`src/rtl/ws2812b_tx.sv`:
```
// WS2812B serial transmitter: 8 LEDs x 12-bit GRB, NRZ timing at 100 MHz.
// Define WS_FULL_SCALE_EN to expand nibble n to {n,n}; default is {0,n}.
module ws2812b_tx #(
    parameter int T0H    = 40,
    parameter int T1H    = 80,
    parameter int TBIT   = 125,
    parameter int TLATCH = 5000
) (
    input  logic        clk,
    input  logic        reset,
    output logic        dataOut,
    output logic        busy,
    output logic        frameDone,
    input  logic        go,
    input  logic [95:0] regVal
);

    typedef enum logic [1:0] {
        IDLE,
        HIGH,
        LOW,
        LATCH
    } stateT;

    localparam logic [12:0] t0hLast    = 13'(T0H - 1);
    localparam logic [12:0] t1hLast    = 13'(T1H - 1);
    localparam logic [12:0] tbitLast   = 13'(TBIT - 1);
    localparam logic [12:0] tlatchLast = 13'(TLATCH - 1);
    localparam logic [12:0] tlatchPre  = 13'(TLATCH - 2);
    localparam logic [7:0]  lastBit    = 8'd191;

    stateT        state;
    logic [191:0] shiftReg;
    logic [7:0]   bitCnt;
    logic [12:0]  cycCnt;

    function automatic logic [191:0] expandFrame(input logic [95:0] r);
        logic [191:0] e;
        logic [3:0]   n;
        e = '0;
        for (int i = 0; i < 24; i++) begin
            n = r[95 - 4*i -: 4];
`ifdef WS_FULL_SCALE_EN
            e[191 - 8*i -: 8] = {n, n};
`else
            e[191 - 8*i -: 8] = {4'b0000, n};
`endif
        end
        return e;
    endfunction

    // Frame sequencer: high phase, low phase per bit, then latch low period.
    always_ff @(posedge clk or negedge reset) begin
        if (!reset) begin
            state     <= IDLE;
            shiftReg  <= '0;
            bitCnt    <= '0;
            cycCnt    <= '0;
            dataOut   <= 1'b0;
            busy      <= 1'b0;
            frameDone <= 1'b0;
        end else begin
            unique case (state)
                IDLE: begin
                    frameDone <= 1'b0;
                    if (go) begin
                        shiftReg <= expandFrame(regVal);
                        bitCnt   <= '0;
                        cycCnt   <= '0;
                        dataOut  <= 1'b1;
                        busy     <= 1'b1;
                        state    <= HIGH;
                    end
                end
                HIGH: begin
                    cycCnt <= cycCnt + 13'd1;
                    if (cycCnt == (shiftReg[191] ? t1hLast : t0hLast)) begin
                        dataOut <= 1'b0;
                        state   <= LOW;
                    end
                end
                LOW: begin
                    if (cycCnt == tbitLast) begin
                        cycCnt <= '0;
                        if (bitCnt == lastBit) begin
                            state <= LATCH;
                        end else begin
                            shiftReg <= {shiftReg[190:0], 1'b0};
                            bitCnt   <= bitCnt + 8'd1;
                            dataOut  <= 1'b1;
                            state    <= HIGH;
                        end
                    end else begin
                        cycCnt <= cycCnt + 13'd1;
                    end
                end
                LATCH: begin
                    if (cycCnt == tlatchLast) begin
                        cycCnt    <= '0;
                        busy      <= 1'b0;
                        frameDone <= 1'b0;
                        state     <= IDLE;
                    end else begin
                        cycCnt    <= cycCnt + 13'd1;
                        frameDone <= (cycCnt == tlatchPre);
                    end
                end
                default: state <= IDLE;
            endcase
        end
    end

endmodule

```
`config.mk`:
```
export PLATFORM = asap7
export DESIGN_NAME = ws2812b_tx
export DESIGN_NICKNAME = d
export VERILOG_FILES = /design/src/rtl/ws2812b_tx.sv
export SDC_FILE = /design/constraint.sdc
export NUM_CORES = 1
export LEC_CHECK = 0
export BUFFER_PORTS_ARGS = -buffer_cell BUFx2_ASAP7_75t_R
export CORE_ASPECT_RATIO = 0.5
export CORE_MARGIN = 1
export CORE_UTILIZATION = 40
export CORNER = WC
export DETAILED_ROUTE_END_ITERATION = 7
export GPL_ROUTABILITY_DRIVEN = 1
export PLACE_DENSITY = 0.66
export SKIP_CTS_REPAIR_TIMING = 1
export SLEW_MARGIN = 40
export SYNTH_ARGS = -nofsm -noshare
export SYNTH_HDL_FRONTEND = slang
export SYNTH_SLANG_ARGS = --single-unit
```
`constraint.sdc`:
```
# times in ps, capacitances in fF
create_clock -name clk -period 555 [get_ports clk]
set_input_delay 27.75 -clock clk [delete_from_list [all_inputs] [get_ports clk]]
set_output_delay 27.75 -clock clk [all_outputs]
set_load 0.5 [all_outputs]
```
==> results.txt <==
- For this run the aggregate overflow at the end of global routing stands at 0.
- Critical Path Start Type: flop
- Via density per instance: 7.45
* Data arrival at the endpoint of the critical path: between 600 and 700 ps
- After detailed placement, the total cell area comes to 173 um^2.
* WHS: 3.91 ps
* Sequential share of the synthesized area: 52.7%
- DR DRC count: 0
* Buf/Inv on CP: 2
- The final layout contains routed wiring with a total length of about 3100 um.
- Highest-count cells in the layout ignoring fill and taps: BUFx2, DFFASRHQNx1, TIEHIx1
* Final Worst Setup Slack: 14.2 ps
- The tree built by TritonCTS fans out to 218 sinks.
- The filler cells instantiated in the layout total around 1900.
- Setup repair after global routing could not meet its margin everywhere.
- The worst path in the final design needs a cycle of ~540 ps, including I/O delays and setup.
- The average instance in the mapped netlist occupies 0.167 um^2.
* Number of register bits inferred by synthesis: 218
- In the final layout, the multi-input gates occupy 64.9 um^2.
* Largest clock skew in the final design: 11.4 ps
* Highest achievable clock rate: 1.85 GHz
- At the pin with the least slew margin, the transition time is between 300 and 400 ps.
- Power density normalized to cell area: 10000 nW/um^2
- Post-detailed-route wirelength per cell: 2.11 um
* Hpwl dp: 2000 um
- Number of DRC markers after the initial detailed-route iteration: 388
* Root Buffer: BUFx8
- For this run, the leading register cell type out of synthesis is DFFASRHQNx1.
* Final hold violation count: 0
- Yosys attributes the largest share of cell area to DFFASRHQNx1, OAI22x1, AOI21x1, AND4x1, NAND2x1.
* Post-synth cell types: 34
- Leaving out fill and tap cells, the most frequent cell in the layout is BUFx2.
- The worst hold path belongs to the class in2reg.
- The net count of the finished layout is roughly 1400.
- For this run, the detailed router's first-pass iteration total came to 5.
- The mapped netlist covers around 160 um^2.
* Sequence of cells on the critical path: OR4x1, NOR3x1, AOI211x1, BUFx3, BUFx3, AND4x1, AOI21x1
* Cell count after synthesis: between 900 and 1000
* Clock insertion delay at the later pin of the skew report: 115 ps
* # Max-Cap Violations: 0
- Async S/R FF share, synth: 100%
* Status: finished, violations left
* Fraction of final layout cells sized beyond drive strength 1: 22.4%
* Number of vias in the routed layout: 10900
- The number of antenna diodes in the final layout is 0.
* Required time of the worst setup path: 633 ps
- Setup violations, final: 0
- Number of global-route vias before repair: 9899
- By startpoint and endpoint, the worst setup path is classified as reg2reg.
- Area of all placed cells without fillers: between 150 and 200 um^2
- STA classifies the critical path endpoint as a flop.
- The analysis attributes to cell leakage a power of about 1600 nW.
- In the final layout, flip-flops and latches occupy 82.6 um^2.
* Max-slew headroom at the worst pin: -3.18%
- Clock-pin slew was measured on the worst setup and hold paths at 23 ps.
* Most used cell, CP: BUFx3
* Peak supply drop: between 0.005 and 0.006 V
- From left edge to right edge, the die measures 30.0 um.
* Initial core utilization: ~41%
* RePlAce Congestion: 0.551
- Area of the die: 480 um^2
- Post-Place Worst Slack: 16.0 ps
* Critical path's top delay family: simple AND/OR/NAND/NOR gates
* Crit path max-delay cell type: DFFASRHQNx1
* Share of the synthesized area in the top cell type: 52.7%
* Pin count of the biggest net entering global routing: 107
- Delay contributed by the slowest stage of the critical path: around 110 ps
* Yosys top cell by area: DFFASRHQNx1
- Number of buffers between clock root and the deepest sink: 3
* Synth warnings: 1
* Area grow syn2layout: 19.6%
- Die span in y: between 15 and 20 um
- The number of clock buffers added by TritonCTS is 13.
* Total number of placement rows: 51
- The first global-routing pass estimated 4960 um of wire.
- Area inside the core boundary: 384 um^2
- Violated checks: slew limit
- Along the worst path, the maximum fanout reaches 32.
- After layout, the worst path uses a little over nine tenths of the clock period.
- Number of I/O pins: 102
- CTS built an H-tree with a depth of 1.
- Detail Route Antenna Nets: 0
* Count of final max-slew check failures: 21
- Clock tree from TritonCTS: done
- All-layer global routing usage: 7.60%
- Number of buffers added on ports: between 100 and 150
sequential cells by signal, indices dropped and copies added, names as in the netlist:
register	count
cycCnt	13
busy	1
shiftReg	192
dataOut	1
bitCnt	8
state	2
frameDone	1
tightest hold or removal path, cell delays in order:
cell,delay [ps]
BUFx2,22
NAND2x1,13
AND4x1,30
AOI21x1,14
cell type report:
cell class | count | area share [%]
multi-input combinational | 602 | 34.6
tap | 128 | 1.99
clock buffer | 17 | 2.40
inverter | 26 | 0.623
clock inverter | 4 | 0.304
sequential | 218 | 44.1
timing repair buffer | 249 | 10.9
tie | 218 | 5.09
synth_stat cells, drive strengths merged (3+ instances only):
cell type  count
OR2            4
DFFASRHQN    218
AND2           7
OR3          105
NOR2          10
AO32           4
NAND2        109
OR4           11
AOI21         96
AO221          3
AO21          15
AO22           3
AND3           8
INV           26
OA21           7
OAI22         99
OA211          3
OAI21          6
BUF           94
AND4          97
OR5            4
per-layer routing:
layer	track usage (%)	vias to the layer above	wire length, um
M1	-	3977	-
M2	18.4	6242	1160
M3	15.5	557	1580
M4	1.49	111	222
M5	1.76	0	124
M6	0	0	0
M7	0	-	0
kinds of logic after synthesis:
group                     Yosys count  share of synthesized area [%]
DFF                               218                           52.7
buffers and inverters             120                           5.83
xor gates and xnor gates            2                          0.205
AOI/OAI and AO/OA                 243                           20.1
other                               1                         0.0279
and+or+nand+nor                   357                           21.1
power breakdown:
group	internal (mW)	switching, mW	total, mW
Sequential	0.593	0.139	0.732
Combinational	0.359	0.531	0.891
Clock	0.136	0.123	0.258
Total	1.09	0.793	1.88
per-stage QoR:
stage / utilization [%] / power, mW / TNS [ps] / instances
final: 48.7 / 1.88 / 0 / 1462
after floorplan: - / 1.53 / 0 / 1158
after CTS: 46.3 / 1.86 / 0 / 1350
after global routing: 48.7 / 1.95 / -2.79 / 1462
after global placement: 45.0 / 1.59 / 0 / 1329
after detailed placement: 45.0 / 1.60 / 0 / 1329
path summary, 6_finish.rpt:
check / from / endpoint / slack (ps) / depth (start not counted)
max: bitCnt[3]$_DFFE_PN0P_ / shiftReg[83]$_DFFE_PN0P_ / 14 / 7
min: regVal[43] / shiftReg[83]$_DFFE_PN0P_ / 4 / 4
max reg2reg: bitCnt[3]$_DFFE_PN0P_ / shiftReg[83]$_DFFE_PN0P_ / 14 / 7
min reg2reg: shiftReg[37]$_DFFE_PN0P_ / shiftReg[38]$_DFFE_PN0P_ / 76 / 1
max in group asynchronous: reset / shiftReg[110]$_DFFE_PN0P_ / 392 / 6
min in group asynchronous: reset / shiftReg[138]$_DFFE_PN0P_ / 11 / 5
(Power assumes the default switching activity.)
